**config.mk**
```make
export PLATFORM = asap7
export DESIGN_NAME = mem_arbiter
export DESIGN_NICKNAME = d
export VERILOG_FILES = /design/src/rtl/mem_arbiter.sv
export SDC_FILE = /design/constraint.sdc
export NUM_CORES = 1
export LEC_CHECK = 0
export CAP_MARGIN = 20
export CORE_MARGIN = 1.5
export CORE_UTILIZATION = 55
export CORNER = BC
export CTS_CLUSTER_SIZE = 8
export DETAILED_ROUTE_END_ITERATION = 10
export DONT_BUFFER_PORTS = 1
export PLACE_DENSITY = 0.8
export SETUP_SLACK_MARGIN = 20.0
export SLEW_MARGIN = 10
export SYNTH_ARGS = -nofsm -noshare
export SYNTH_HDL_FRONTEND = slang
export SYNTH_SLANG_ARGS = --single-unit
```
**constraint.sdc**
```tcl
# times in ps, capacitances in fF
create_clock -name clk -period 400 [get_ports clk]
set_input_delay 20 -clock clk [delete_from_list [all_inputs] [get_ports clk]]
set_output_delay 20 -clock clk [all_outputs]
set_load 0.5 [all_outputs]
```
**src/rtl/mem_arbiter.sv**
```systemverilog
// Two-requester (fetch/data) arbiter onto a single AXI4-Lite style master port.
// One transaction in flight; alternating priority when both requesters collide.
module mem_arbiter (
  input  logic        clk,
  input  logic        rst,

  input  logic        r0_req,
  input  logic        r0_we,
  input  logic [31:0] r0_addr,
  input  logic [31:0] r0_wdata,
  input  logic [3:0]  r0_wstrb,
  output logic        r0_ack,
  output logic [31:0] r0_rdata,
  output logic        r0_err,

  input  logic        r1_req,
  input  logic        r1_we,
  input  logic [31:0] r1_addr,
  input  logic [31:0] r1_wdata,
  input  logic [3:0]  r1_wstrb,
  output logic        r1_ack,
  output logic [31:0] r1_rdata,
  output logic        r1_err,

  output logic [31:0] m_axi_araddr,
  output logic        m_axi_arvalid,
  input  logic        m_axi_arready,
  input  logic [31:0] m_axi_rdata,
  input  logic [1:0]  m_axi_rresp,
  input  logic        m_axi_rvalid,
  output logic        m_axi_rready,
  output logic [31:0] m_axi_awaddr,
  output logic        m_axi_awvalid,
  input  logic        m_axi_awready,
  output logic [31:0] m_axi_wdata,
  output logic [3:0]  m_axi_wstrb,
  output logic        m_axi_wvalid,
  input  logic        m_axi_wready,
  input  logic [1:0]  m_axi_bresp,
  input  logic        m_axi_bvalid,
  output logic        m_axi_bready
);

  typedef enum logic [2:0] {IDLE, AR, R, AW_W, B, RESP} state_t;

  state_t      state_reg;
  logic        grant_reg;
  logic        last_grant_reg;
  logic [31:0] araddr_reg;
  logic [31:0] awaddr_reg;
  logic [31:0] wdata_reg;
  logic [3:0]  wstrb_reg;
  logic        arvalid_reg;
  logic        rready_reg;
  logic        awvalid_reg;
  logic        wvalid_reg;
  logic        bready_reg;
  logic        r0_ack_reg;
  logic        r1_ack_reg;
  logic [31:0] r0_rdata_reg;
  logic [31:0] r1_rdata_reg;
  logic        r0_err_reg;
  logic        r1_err_reg;

  logic        sel;
  logic        sel_we;
  logic [31:0] sel_addr;
  logic [31:0] sel_wdata;
  logic [3:0]  sel_wstrb;
  logic        aw_done;
  logic        w_done;
  logic        unused_resp_lsb;

  // Only resp[1] distinguishes an error; the low bit carries no meaning here.
  assign unused_resp_lsb = m_axi_rresp[0] ^ m_axi_bresp[0];

  // On a collision, the requester that did not win last time goes first.
  always_comb begin
    sel = 1'b0;
    if (r0_req && r1_req)
      sel = ~last_grant_reg;
    else if (r1_req)
      sel = 1'b1;
  end

  assign sel_we    = sel ? r1_we    : r0_we;
  assign sel_addr  = sel ? r1_addr  : r0_addr;
  assign sel_wdata = sel ? r1_wdata : r0_wdata;
  assign sel_wstrb = sel ? r1_wstrb : r0_wstrb;

  // A channel counts as done once its valid has dropped or is handshaking now.
  assign aw_done = ~awvalid_reg | m_axi_awready;
  assign w_done  = ~wvalid_reg  | m_axi_wready;

  always_ff @(posedge clk) begin
    if (rst) begin
      state_reg      <= IDLE;
      grant_reg      <= 1'b0;
      last_grant_reg <= 1'b1;
      araddr_reg     <= '0;
      awaddr_reg     <= '0;
      wdata_reg      <= '0;
      wstrb_reg      <= '0;
      arvalid_reg    <= 1'b0;
      rready_reg     <= 1'b0;
      awvalid_reg    <= 1'b0;
      wvalid_reg     <= 1'b0;
      bready_reg     <= 1'b0;
      r0_ack_reg     <= 1'b0;
      r1_ack_reg     <= 1'b0;
      r0_rdata_reg   <= '0;
      r1_rdata_reg   <= '0;
      r0_err_reg     <= 1'b0;
      r1_err_reg     <= 1'b0;
    end else begin
      case (state_reg)
        IDLE: begin
          if (r0_req || r1_req) begin
            grant_reg      <= sel;
            last_grant_reg <= sel;
            if (sel_we) begin
              awaddr_reg  <= sel_addr;
              wdata_reg   <= sel_wdata;
              wstrb_reg   <= sel_wstrb;
              awvalid_reg <= 1'b1;
              wvalid_reg  <= 1'b1;
              state_reg   <= AW_W;
            end else begin
              araddr_reg  <= sel_addr;
              arvalid_reg <= 1'b1;
              state_reg   <= AR;
            end
          end
        end
        AR: begin
          if (m_axi_arready) begin
            arvalid_reg <= 1'b0;
            rready_reg  <= 1'b1;
            state_reg   <= R;
          end
        end
        R: begin
          if (m_axi_rvalid) begin
            rready_reg <= 1'b0;
            if (grant_reg) begin
              r1_ack_reg   <= 1'b1;
              r1_rdata_reg <= m_axi_rdata;
              r1_err_reg   <= m_axi_rresp[1];
            end else begin
              r0_ack_reg   <= 1'b1;
              r0_rdata_reg <= m_axi_rdata;
              r0_err_reg   <= m_axi_rresp[1];
            end
            state_reg <= RESP;
          end
        end
        AW_W: begin
          if (awvalid_reg && m_axi_awready)
            awvalid_reg <= 1'b0;
          if (wvalid_reg && m_axi_wready)
            wvalid_reg <= 1'b0;
          if (aw_done && w_done) begin
            bready_reg <= 1'b1;
            state_reg  <= B;
          end
        end
        B: begin
          if (m_axi_bvalid) begin
            bready_reg <= 1'b0;
            if (grant_reg) begin
              r1_ack_reg   <= 1'b1;
              r1_rdata_reg <= '0;
              r1_err_reg   <= m_axi_bresp[1];
            end else begin
              r0_ack_reg   <= 1'b1;
              r0_rdata_reg <= '0;
              r0_err_reg   <= m_axi_bresp[1];
            end
            state_reg <= RESP;
          end
        end
        RESP: begin
          r0_ack_reg   <= 1'b0;
          r1_ack_reg   <= 1'b0;
          r0_rdata_reg <= '0;
          r1_rdata_reg <= '0;
          r0_err_reg   <= 1'b0;
          r1_err_reg   <= 1'b0;
          state_reg    <= IDLE;
        end
        default: state_reg <= IDLE;
      endcase
    end
  end

  assign m_axi_araddr  = araddr_reg;
  assign m_axi_arvalid = arvalid_reg;
  assign m_axi_rready  = rready_reg;
  assign m_axi_awaddr  = awaddr_reg;
  assign m_axi_awvalid = awvalid_reg;
  assign m_axi_wdata   = wdata_reg;
  assign m_axi_wstrb   = wstrb_reg;
  assign m_axi_wvalid  = wvalid_reg;
  assign m_axi_bready  = bready_reg;

  assign r0_ack   = r0_ack_reg;
  assign r1_ack   = r1_ack_reg;
  assign r0_rdata = r0_rdata_reg;
  assign r1_rdata = r1_rdata_reg;
  assign r0_err   = r0_err_reg;
  assign r1_err   = r1_err_reg;

endmodule

```
== Word-level counts from Yosys, hierarchy flattened ==
Cells that the tools add are included.

* Flip-flop bits (word level): 178
* Latch bits: 0
* Bits in writable memories: 0
* Memory bits (read-only): 0
* Input bits: 183
* Memories kept: 0

* Add/subtract/negate cells: 0
* Multiply operators: 0
* Divide/modulo/power cells: 0
* $lt $le $gt $ge: 0
* Equal/unequal tests: 18
* Shift-type cells: 0
* Mux-type cells: 57
* Bitwise logic cells: 6
* Reduce and logical (&&, ||, !) cells: 23

{| class="wikitable"
|+ Operator list
! operator !! number
|-
| two-way mux 32 bit || 10
|-
| case mux 32 bit (3 select lines) || 2
|-
| two-way mux 1 bit || 28
|-
| inequality test 2 bit (second input constant) || 13
|-
| two-way mux 3 bit || 5
|-
| case mux 3 bit (5 select lines) || 1
|-
| AND reduction 3 bit || 5
|-
| AND reduction 5 bit || 3
|-
| case mux 1 bit (3 select lines) || 4
|-
| AND reduction 4 bit || 3
|-
| case mux 1 bit (2 select lines) || 5
|-
| nonzero test 2 bit || 4
|-
| == test 3 x 2 -> 1 bit (second input constant) || 2
|-
| == test 3 bit (second input constant) || 2
|-
| logical AND 1 bit || 4
|-
| two-way mux 4 bit || 1
|-
| NOT 1 bit || 4
|-
| == test 3 x 1 -> 1 bit (second input constant) || 1
|-
| logical NOT 3 bit || 1
|-
| nonzero test 3 bit || 1
|-
| two-way mux 2 bit || 1
|-
| bitwise OR 1 bit || 2
|-
| AND reduction 2 bit || 1
|-
| logical OR 1 bit || 1
|}

== Logic depth before layout (Yosys ltp) ==
Gate-level depths: netlist of run 1.

* Word-level depth: 6
* Mapped depth: 8
* Gate-level depth less buffers: 5

== Worst setup path after synthesis of run 1 ==
OpenSTA, ideal clock, no wires.

* Kind: register to register
* Start point: reg state_reg[1]
* End point: reg r1_rdata_reg[14] (netlist: r1_rdata[14])
* Setup time: 15.1 ps
* Data arrival time: 174.9 ps
* Required time: 384.9 ps
* Setup slack: 210.0 ps
* Stages on the path, launching flop included: 8
* Path buffers: 2
* Clock period less this slack: 190.0 ps
* Path through: DFFHQNx1 -> INVx1 -> AND4x1 -> AO32x1 -> BUFx6f -> BUFx6f -> AND3x1 -> OA21x2

* Longest elaborated chain between the ends: 3
* Elaborated cells between the ends (all ways): 10

{| class="wikitable"
|+ RTL lines
! what !! line !! RTL
|-
| from (decl) || 46 || <nowiki>state_t state_reg;</nowiki>
|-
| from (signal assigned) || 97 || <nowiki>state_reg <= IDLE;</nowiki>
|-
| from (signal assigned) || 127 || <nowiki>state_reg <= AW_W;</nowiki>
|-
| from (signal assigned) || 131 || <nowiki>state_reg <= AR;</nowiki>
|-
| == test 3 x 2 -> 1 bit / == test 3 bit (equally long branches) || 116 || <nowiki>case (state_reg)</nowiki>
|-
| inequality test 2 bit (no line) / nonzero test 3 bit (equally long branches) || n/a ||
|-
| AND reduction 5 bit (no line) || n/a ||
|-
| to (signal assigned) || 147 || <nowiki>r1_rdata_reg <= m_axi_rdata;</nowiki>
|-
| to (decl) || 61 || <nowiki>logic [31:0] r1_rdata_reg;</nowiki>
|}

Parallel ways exist; a longest one is shown, timed or not.
A chain may end at the register's enable or synchronous reset.

== Worst setup path in the final report of run 1 ==
* Start point: reg state_reg[1]
* End point: reg r1_rdata_reg[30] (netlist: r1_rdata[30])

The elaborated chain is that of the path after synthesis.

==> results of run 1 <==
worst max path at each step:
stage / start / slack [ps] / depth (start not counted) / to
after detailed placement: state_reg[1] / 121 / 6 / r1_rdata[22]
final: state_reg[1] / 91 / 8 / r1_rdata[30]
after floorplan: state_reg[1] / 210 / 7 / r1_rdata[14]
after global routing: state_reg[1] / 84 / 8 / r1_rdata[30]
after global placement: state_reg[1] / 123 / 6 / r1_rdata[16]
after CTS: state_reg[2] / 116 / 8 / r0_rdata[3]
per-stage QoR:
| stage | std cells | hold WS (ps) |
|---|---|---|
| floorplan | 1065 | 21.2 |
| global placement | 1103 | 22.2 |
| detailed placement | 1103 | 22.1 |
| CTS | 1363 | -35.1 |
| global route | 1597 | -0.279 |
| finish | 1597 | 2.35 |
repair_timing:
item / CTS / global route
endpoints found under the hold margin: 176 / 127
hold buffers: 228 / 232
endpoints found under the setup margin: 0 / 0
cells by family (layout without fill, tap and decap cells):
family	Yosys count	count (layout)	synth area share
AOI/OAI and AO/OA	263	263	0.240
and+or+nand+nor	324	324	0.226
buffers and inverters	300	720	0.130
DFF	178	178	0.404
layout make-up:
class                      count  area [um^2]
inverter                     213         9.37
tap                          112         3.27
sequential                   178         51.9
timing repair buffer         475         35.5
clock buffer                  19         3.67
fill                         920         63.5
multi-input combinational    587         60.0
clock inverter                13         2.99
tightest hold or removal path: cells and delay by family:
| family | cells | cell delay, ps |
|---|---|---|
| compound gates | 2 | 33 |
| simple gates | 1 | 12 |
| buf+inv | 1 | 13 |
cells in the final DEF (no fill, tap or decap), types with 4 or more instances in the layout:
master and n:
AND2x2 34, AND3x1 36, AND4x1 39, AO21x1 69, AOI211x1 39, AOI21x1 31, BUFx10 16, BUFx2 460
BUFx3 11, DFFHQNx1 178, INVx1 209, INVx2 4, NAND2x1 142, NOR2x1 35, OA211x2 72, OA21x2 37
OR3x1 33
layer usage:
layer | track usage | up-vias | part of all wire
M7 | 0 | - | 0
M6 | 0 | 0 | 0
M5 | 0.0423 | 2 | 0.066
M4 | 0.0694 | 269 | 0.15
M3 | 0.226 | 1143 | 0.48
M2 | 0.239 | 5880 | 0.30
M1 | - | 4259 | -
power by group through the flow:
stage / combinational, mW / sequential [mW] / clock (mW)
global route: 1.17 / 1.07 / 0.619
finish: 1.13 / 1.07 / 0.598
detailed placement: 0.853 / 1.09 / 0
global placement: 0.847 / 1.09 / 0
floorplan: 0.835 / 1.07 / 0
CTS: 0.988 / 1.06 / 0.599
==> metrics.txt, run 1 <==
Boundary Pins=~360; grt ovf=0; RSZ-0062 raised after global routing=false; Worst R2R Start=state_reg[1]; FP Rows=56; total number of vias=about 12000; status=complete, no violations; count of pins over their slew limit=0; Final WS setup=90.9 ps; vias in the first global route=9382; Pre-Repair DR Iteration Count=4; CP top delay family=buffers and inverters; wire length on M2=1.18 mm; Final Hold Vio Count=0; final wirelength=3.87 mm; Die Width=18.3 um; Design Area, Final=between 150 and 200 um^2; Core Util, Final=0.724; TritonCTS buffer count=17; Net Count, Synth=between 1000 and 1500; starting density of the core=0.558; max_cap viols=0; min Tclk post-route=309 ps; Yosys top cell by area=DFFHQNx1; port buffer count=0; ratio of cells with drive above 1 in the final layout=0.446; cell-internal power=1.80 mW; Hold Crit Start=r1_addr[16]; HPWL Detailed=2.15 mm; endpoints failing setup=0; f_max=3.23 GHz; ys flop type=DFFHQNx1; Total Negative Setup Slacks=0 ps; clk_skew=3.68 ps; maximum vdd drop=0.00541 V; first-pass GRT wire length=a little over 5 mm; critical-path cell list=INVx1 -> AND4x1 -> AO32x2 -> BUFx3 -> AND3x1 -> BUFx2 -> OA21x2 -> BUFx2; max_slew headroom=0.182; Leak=104 nW; FF-to-FF setup slack=91 ps; H-tree depth=4; synth top area cells=DFFHQNx1 40%, NAND2x1 9.7%, INVx1 7.1%; Total GRT Usage=0.117; vias per cell=just over 7; share of the synthesized area in the top cell type=0.404; Mapped Area=129 um^2; Clock Tree Buf Depth=2; Placer Congestion=0.579; RR Endpoint=r1_rdata[30]; insertion delay to the later sink of the worst-skew pair=62 ps; worst hold path stage count=4; top-count cell post-synth=INVx1; Post-synth top cells=210 x INVx1, 178 x DFFHQNx1, 142 x NAND2x1, 72 x OA211x2, 70 x AO21x1; Sinks on Clock Net=178; syn_area_per_cell=approximately 0.12 um^2; WP buf/inv=4; switching pwr=0.991 mW; Slowest-stage cell, CP=DFFHQNx1; asr flop ratio synth=0; DRC viols=0; root buf cell=BUFx4; clock share of power=0.214; sequential share of the synthesized area=0.404; final net count=1655; remaining antenna violation count=0; CP max FO=29; DR WL M4=596 um; Syn Inst Count=1065; Reg power frac=0.382; drt wl/cell=2.43 um; Sw Ratio=0.355; max incr delay on CP=between 60 and 70 ps; Total Power=2.79 mW; Setup WS pre-CTS=121 ps; Clk pin slew, worst setup/hold paths=~15 ps; synth warn=1; Synth Register Bits=~180; Cell Area, Placed=126 um^2; Hold Path Class=input pin to register; pwr/cell area=16700 nW/um^2; final cycle utilization of the critical path=0.773; Post-CTS Setup Bufs=0; Layout area overhead=29.7%; worst slew pin tran=roughly 260 ps; core area=230 um^2; worst path arrival time=364 ps; Setup crit end kind=register; critical path startpoint category=register; TritonCTS clock tree=done; Crit Path Class=register to register; worst reg-to-reg path cell count=8; Hold EP=m_axi_awaddr[16]; required time of the critical path=~450 ps; DR iter-0 viols=about 270; largest net degree at the start of global routing=104; number of inserted diodes=0; CP most frequent cell=BUFx2; Netlist cell types=29; Logic pwr share=0.403; Die Height=~18 um; die area=334 um^2; M3 WL post-DR=1.84 mm
No activity file was read; power rests on OpenSTA's default activity.
==> run 2: changes to the inputs <==
--- a/config.mk
+++ b/config.mk
@@ -12,7 +12,7 @@
 export CTS_CLUSTER_SIZE = 8
 export DETAILED_ROUTE_END_ITERATION = 10
 export DONT_BUFFER_PORTS = 1
-export PLACE_DENSITY = 0.8
+export PLACE_DENSITY = 0.83
 export SETUP_SLACK_MARGIN = 20.0
 export SLEW_MARGIN = 10
 export SYNTH_ARGS = -nofsm -noshare
==> constraint.sdc (replaced) <==
# times in ps, capacitances in fF
create_clock -name clk -period 270 [get_ports clk]
set_input_delay 13.5 -clock clk [delete_from_list [all_inputs] [get_ports clk]]
set_output_delay 13.5 -clock clk [all_outputs]
set_load 0.5 [all_outputs]
==> run 2 against run 1 <==
The flow now finishes with violations (hold timing). Largest power group unchanged. Global-route usage decreased by 0.30 points. Non-clock buffer count grew 52. Flip-flop and latch count did not move. Sequential share of layout area decreased by 0.90 points. Cell count up 3.3%. Total power increased by 55%. Via count increased by 2.3%.
==> metrics.txt, run 2 (synthesized netlist as in run 1, its figures left out) <==
number of inserted diodes=0 (unchanged); Total Negative Setup Slacks=0 ps (unchanged); Die Width=18.3 um (unchanged); maximum vdd drop=0.00948 V (was 0.00541 V); port buffer count=0 (unchanged); first-pass GRT wire length=5.03 mm (was 5.11 mm); Pre-Repair DR Iteration Count=6 (was 4); HPWL Detailed=2.17 mm (was 2.15 mm); Final Hold Vio Count=52 (was 0); Layout area overhead=33.6% (was 29.7%); Setup crit end kind=register (unchanged); TritonCTS clock tree=done (unchanged); M4 GRT Util=0.0689 (was 0.0694); Total GRT Usage=0.114 (was 0.117); vias in the first global route=9622 (was 9382); Clock Tree Buf Depth=2 (unchanged); drt wl/cell=2.46 um (was 2.43 um); Hold Path Class=input pin to register (unchanged); ratio of cells with drive above 1 in the final layout=0.466 (was 0.446); CP max FO=68 (was 29); commonest non-fill, non-tap cell in the layout=BUFx2 (unchanged); min Tclk post-route=266 ps (was 309 ps); FP Rows=56 (unchanged); Crit Path Class=register to register (unchanged); insertion delay to the later sink of the worst-skew pair=63 ps (was 62 ps); total number of vias=11800 (was 11600); Most Used Layer, Global Route=M2 (unchanged); dpl cells=1111 (was 1103); vias per cell=7.17 (was 7.23); clk_skew=4.28 ps (was 3.68 ps); M3 global-route usage=0.224 (was 0.226); endpoints failing setup=0 (unchanged); Total Power=4.31 mW (was 2.79 mW); max_slew headroom=0.264 (was 0.182); final cycle utilization of the critical path=0.987 (was 0.773); core area=230 um^2 (unchanged); worst path arrival time=326 ps (was 364 ps); Final WS setup=3.62 ps (was 90.9 ps); Worst R2R Start=state_reg[2] (was state_reg[1]); required time of the critical path=330 ps (was 455 ps); Worst Setup SP=state_reg[2] (was state_reg[1]); Post-Layout Cell Count=1649 (was 1597); Boundary Pins=356 (unchanged); H-tree depth=4 (unchanged); max_cap viols=0 (unchanged); critical path startpoint category=register (unchanged); final net count=1707 (was 1655); Setup WS pre-CTS=40.9 ps (was 121 ps); count of pins over their slew limit=0 (unchanged); DR iter-0 viols=238 (was 271); pwr/cell area=25100 nW/um^2 (was 16700 nW/um^2); Leak=108 nW (was 104 nW); Placer Congestion=0.570 (was 0.579); Hold WS=-22.6 ps (was 2.35 ps); TritonCTS buffer count=17 (unchanged); worst slew pin tran=236 ps (was 262 ps); Post-CTS Setup Bufs=0 (unchanged); grt ovf=0 (unchanged); root buf cell=BUFx4 (unchanged); f_max=3.75 GHz (was 3.23 GHz); starting density of the core=0.558 (unchanged); Clk pin slew, worst setup/hold paths=13 ps (was 15 ps); status=finished with violations (was complete, no violations); die area=334 um^2 (unchanged); most frequent cells in the layout=505 x BUFx2, 209 x INVx1, 177 x DFFHQNx1 (was 460 x BUFx2, 209 x INVx1, 178 x DFFHQNx1); violated checks=hold timing; largest net degree at the start of global routing=77 (was 104); final wirelength=4.05 mm (was 3.87 mm); DRC viols=0 (unchanged); Die Height=18.3 um (unchanged); Sinks on Clock Net=178 (unchanged); Hold Crit Start=r0_addr[29] (was r1_addr[16]); remaining antenna violation count=0 (unchanged); M2 Usage GRT=0.226 (was 0.239)
[run 2: changes by cell type in the layout (fill, tap and decap cells not counted), sizes merged]
cell / change
INV: -3
BUF: +54
CKINVDC: +1
[run 2: worst paths after layout]
| path | cells after the start | endpoint | slack (ps) |
|---|---|---|---|
| setup / recovery | 7 | m_axi_wdata[25] | 4 |
| hold / removal | 2 | m_axi_awaddr[29] | -23 |
| setup reg to reg | 7 | m_axi_wdata[25] | 4 |
| hold reg to reg | 2 | r0_ack | 49 |
[run 2: metrics by stage]
| stage | util | cell area [um^2] |
|---|---|---|
| 3_5_place_dp | 0.552 | 127 |
| 4_1_cts | 0.658 | 152 |
| 6_report | 0.746 | 172 |
| 3_3_place_gp | 0.552 | 127 |
| 2_1_floorplan | - | 129 |
| 5_1_grt | 0.746 | 172 |
[run 2: area by class of cell]
| class | count | area [um^2] |
|---|---|---|
| Clock buffer | 21 | 4.59 |
| Clock inverter | 11 | 2.97 |
| Fill cell | 813 | 58.5 |
| Inverter | 213 | 9.37 |
| Multi-Input combinational cell | 587 | 60.0 |
| Sequential cell | 178 | 51.9 |
| Tap cell | 112 | 3.27 |
| Timing Repair Buffer | 527 | 39.6 |
[run 2: power by group]
group	leakage [nW]	switching, mW	total (mW)	internal (mW)
Sequential	29.1	0.157	1.58	1.43
Clock	5.64	0.455	0.979	0.524
Combinational	73.6	0.883	1.75	0.871
Total	108	1.50	4.31	2.82
[run 2: critical path, cell delays in order (launching register included)]
cell,delay [ps]
DFFHQNx1,63
AND3x4,31
OA21x2,22
BUFx6f,23
AND4x1,37
BUFx2,15
AOI211x1,8
BUFx2,20
[run 2: routing by layer]
layer	wire length, um	share of wire	vias up
M1	-	-	4363
M2	1180	0.29	6010
M3	1970	0.49	1179
M4	617	0.15	255
M5	274	0.068	8
M6	0	0	6
M7	4	0.00099	-
[run 2: what timing repair did]
action	4_1_cts	5_1_grt
hold endpoints to repair	178	152
endpoints found under the setup margin	0	9
hold buffers	229	277
==> run 3: changes to the inputs <==
--- a/config.mk
+++ b/config.mk
@@ -5,6 +5,7 @@
 export SDC_FILE = /design/constraint.sdc
 export NUM_CORES = 1
 export LEC_CHECK = 0
+export ABC_AREA = 1
 export CAP_MARGIN = 20
 export CORE_MARGIN = 1.5
 export CORE_UTILIZATION = 55
==> run 3 against run 2 <==
Synthesized cell count grew 8.5%. First-iteration DRC count fell by 18%. Worst setup slack improved by 12 ps. The run still ends with hold timing unresolved. Cell area up 11%. Critical path type unchanged. Sequential share of layout area shrank 3.1 points. Clock power about the same. Utilization is 0.23 points lower. Hold slack got worse by 5.5 ps. Area after synthesis is 12% higher. Routed wire length is 7.3% higher. Critical path depth increased by 2.
==> metrics.txt, run 3 <==
worst reg-to-reg path cell count=9 (was 7); FF-to-FF setup slack=16 ps (was 4 ps); pwr/cell area=26200 nW/um^2 (was 25100 nW/um^2); port buffer count=0 (unchanged); Final WS setup=15.8 ps (was 3.62 ps); die area=368 um^2 (was 334 um^2); Post-synth top cells=211 x AOI21x1, 200 x INVx1, 178 x DFFHQNx1, 139 x OAI21x1, 90 x AND2x2 (was 210 x INVx1, 178 x DFFHQNx1, 142 x NAND2x1, 72 x OA211x2, 70 x AO21x1); final cycle utilization of the critical path=0.941 (was 0.987); Boundary Pins=356 (unchanged); status=finished with violations (unchanged); synth top area cells=DFFHQNx1 36%, AOI21x1 17%, OAI21x1 11% (was DFFHQNx1 40%, NAND2x1 9.7%, INVx1 7.1%); starting density of the core=0.560 (was 0.558); Syn Inst Count=1155 (was 1065); insertion delay to the later sink of the worst-skew pair=65 ps (was 63 ps); drt wl/cell=2.42 um (was 2.46 um); Crit Path Class=register to register (unchanged); Hold WS=-28.0 ps (was -22.6 ps); first-pass GRT wire length=5.19 mm (was 5.03 mm); FP Rows=59 (was 56); vias in the first global route=9982 (was 9622); ys flop type=DFFHQNx1 (unchanged); final net count=1851 (was 1707); critical path startpoint category=register (unchanged); M3 WL post-DR=2.12 mm (was 1.97 mm); Yosys top cell by area=DFFHQNx1 (unchanged); count of pins over their slew limit=0 (unchanged); Mapped Area=144 um^2 (was 129 um^2); TritonCTS clock tree=done (unchanged); Setup WS pre-CTS=28.6 ps (was 40.9 ps); max_cap viols=0 (unchanged); worst slew pin tran=170 ps (was 236 ps); wire length on M2=1.25 mm (was 1.18 mm); Layout area overhead=32.8% (was 33.6%); Die Height=19.2 um (was 18.3 um); H-tree depth=4 (unchanged); core area=257 um^2 (was 230 um^2); Synth Register Bits=178 (unchanged); DR iter-0 viols=194 (was 238); ratio of cells with drive above 1 in the final layout=0.439 (was 0.466); total number of vias=12600 (was 11800); required time of the critical path=333 ps (was 330 ps); Leak=119 nW (was 108 nW); CP max FO=65 (was 68); sequential share of the synthesized area=0.360 (was 0.404); Clock Tree Buf Depth=2 (unchanged); Clk pin slew, worst setup/hold paths=16 ps (was 13 ps); Setup crit end kind=register (unchanged); DR WL M4=686 um (was 617 um); remaining antenna violation count=0 (unchanged); Cell Area, Placed=143 um^2 (was 127 um^2); syn_area_per_cell=0.125 um^2 (was 0.121 um^2); Total Negative Setup Slacks=0 ps (unchanged); vias per cell=6.98 (was 7.17); f_max=3.93 GHz (was 3.75 GHz); Worst R2R Start=last_grant_reg (was state_reg[2]); RSZ-0062 raised after global routing=false; Sinks on Clock Net=178 (unchanged); Pre-Repair DR Iteration Count=4 (was 6); number of inserted diodes=0 (unchanged); endpoints failing setup=0 (unchanged); final wirelength=4.35 mm (was 4.05 mm); grt ovf=0 (unchanged); Net Count, Synth=1338 (was 1248); top-count cell post-synth=AOI21x1 (was INVx1); asr flop ratio synth=0 (unchanged); RR Endpoint=m_axi_araddr[30] (was m_axi_wdata[25]); worst path arrival time=317 ps (was 326 ps); min Tclk post-route=254 ps (was 266 ps); Hold Crit Start=r1_wdata[29] (was r0_addr[29]); DRC viols=0 (unchanged); area of the multi-input gates=75.8 um^2 (was 60.0 um^2); FILL cells=929 (was 813); root buf cell=BUFx4 (unchanged); most frequent cells in the layout=552 x BUFx2, 211 x AOI21x1, 198 x INVx1 (was 505 x BUFx2, 209 x INVx1, 177 x DFFHQNx1); Netlist cell types=25 (was 29); Hold EP=m_axi_wdata[29] (was m_axi_awaddr[29]); Design Area, Final=191 um^2 (was 172 um^2); clk_skew=6.69 ps (was 4.28 ps); share of the synthesized area in the top cell type=0.360 (was 0.404); TritonCTS buffer count=17 (unchanged); largest net degree at the start of global routing=123 (was 77); violated checks=hold timing (unchanged); FF+latch area=51.9 um^2 (about the same); HPWL Detailed=2.37 mm (was 2.17 mm); max_slew headroom=0.467 (was 0.264); Final Hold Vio Count=38 (was 52); maximum vdd drop=0.0124 V (was 0.00948 V); commonest non-fill, non-tap cell in the layout=BUFx2 (unchanged); Placer Congestion=0.587 (was 0.570); worst hold path stage count=4 (was 2); Hold Path Class=input pin to register (unchanged); Die Width=19.2 um (was 18.3 um); synth warn=1 (unchanged); Total GRT Usage=0.109 (was 0.114)
==> run 3: where the power goes <==
group	switching (mW)	internal (mW)	leakage, nW	total (mW)
Sequential	0.119	1.48	29.2	1.59
Combinational	1.49	0.924	84.2	2.41
Clock	0.427	0.585	5.85	1.01
Total	2.03	2.98	119	5.02
==> run 3: final cells by class <==
cell class              count  share of cell area
multi-input cells         684               0.396
repair buffers            583               0.231
clock buffers              23              0.0277
inverters                 204              0.0473
flip-flops and latches    178               0.272
well taps                 118              0.0180
clock inverters             8             0.00770
==> run 3: metal layers <==
metal	part of all wire	vias to the layer above	GRT usage
M3	0.49	1149	0.217
M2	0.29	6463	0.209
M1	-	4676	-
M7	0.0030	-	0
M4	0.16	257	0.0734
M5	0.064	6	0.0370
M6	0	6	0
==> run 3: worst max-delay path by stage <==
stage	cells past startpoint	slack, ps	start	end
floorplan	9	53	state_reg[1]	r0_rdata[10]
global placement	8	31	state_reg[1]	r1_rdata[14]
detailed placement	8	29	state_reg[1]	r1_rdata[14]
CTS	9	20	state_reg[0]	m_axi_araddr[31]
global route	9	13	last_grant_reg	m_axi_wdata[25]
finish	9	16	last_grant_reg	m_axi_araddr[30]
==> run 3: worst max-delay path, stage by stage (launching register included) <==
cell and delay (ps):
DFFHQNx1 44, OAI21x1 22, BUFx3 51, NOR2x1 21, AO21x1 20, BUFx2 16
OAI21x1 9, BUFx2 17, AOI21x1 6, BUFx2 15
==> run 3: what timing repair did <==
item                                    CTS  global route
hold endpoints to repair                178           168
setup buffers                             0             3
endpoints found under the setup margin    0            34
hold buffers                            251           301
==> run 3: cell families (layout without fill, tap and decap cells) <==
| family | Yosys count | after routing | synth area share |
|---|---|---|---|
| compound gates | 393 | 393 | 0.310 |
| buf+inv | 293 | 818 | 0.114 |
| flops | 178 | 178 | 0.360 |
| simple gates | 291 | 291 | 0.216 |
==> run 3: through the flow <==
stage	std cells	power, mW	utilization
final	1798	5.02	0.744
after global routing	1798	5.14	0.744
after CTS	1493	4.71	0.656
after detailed placement	1211	3.49	0.558
after global placement	1211	3.48	0.558
after floorplan	1155	3.39	-
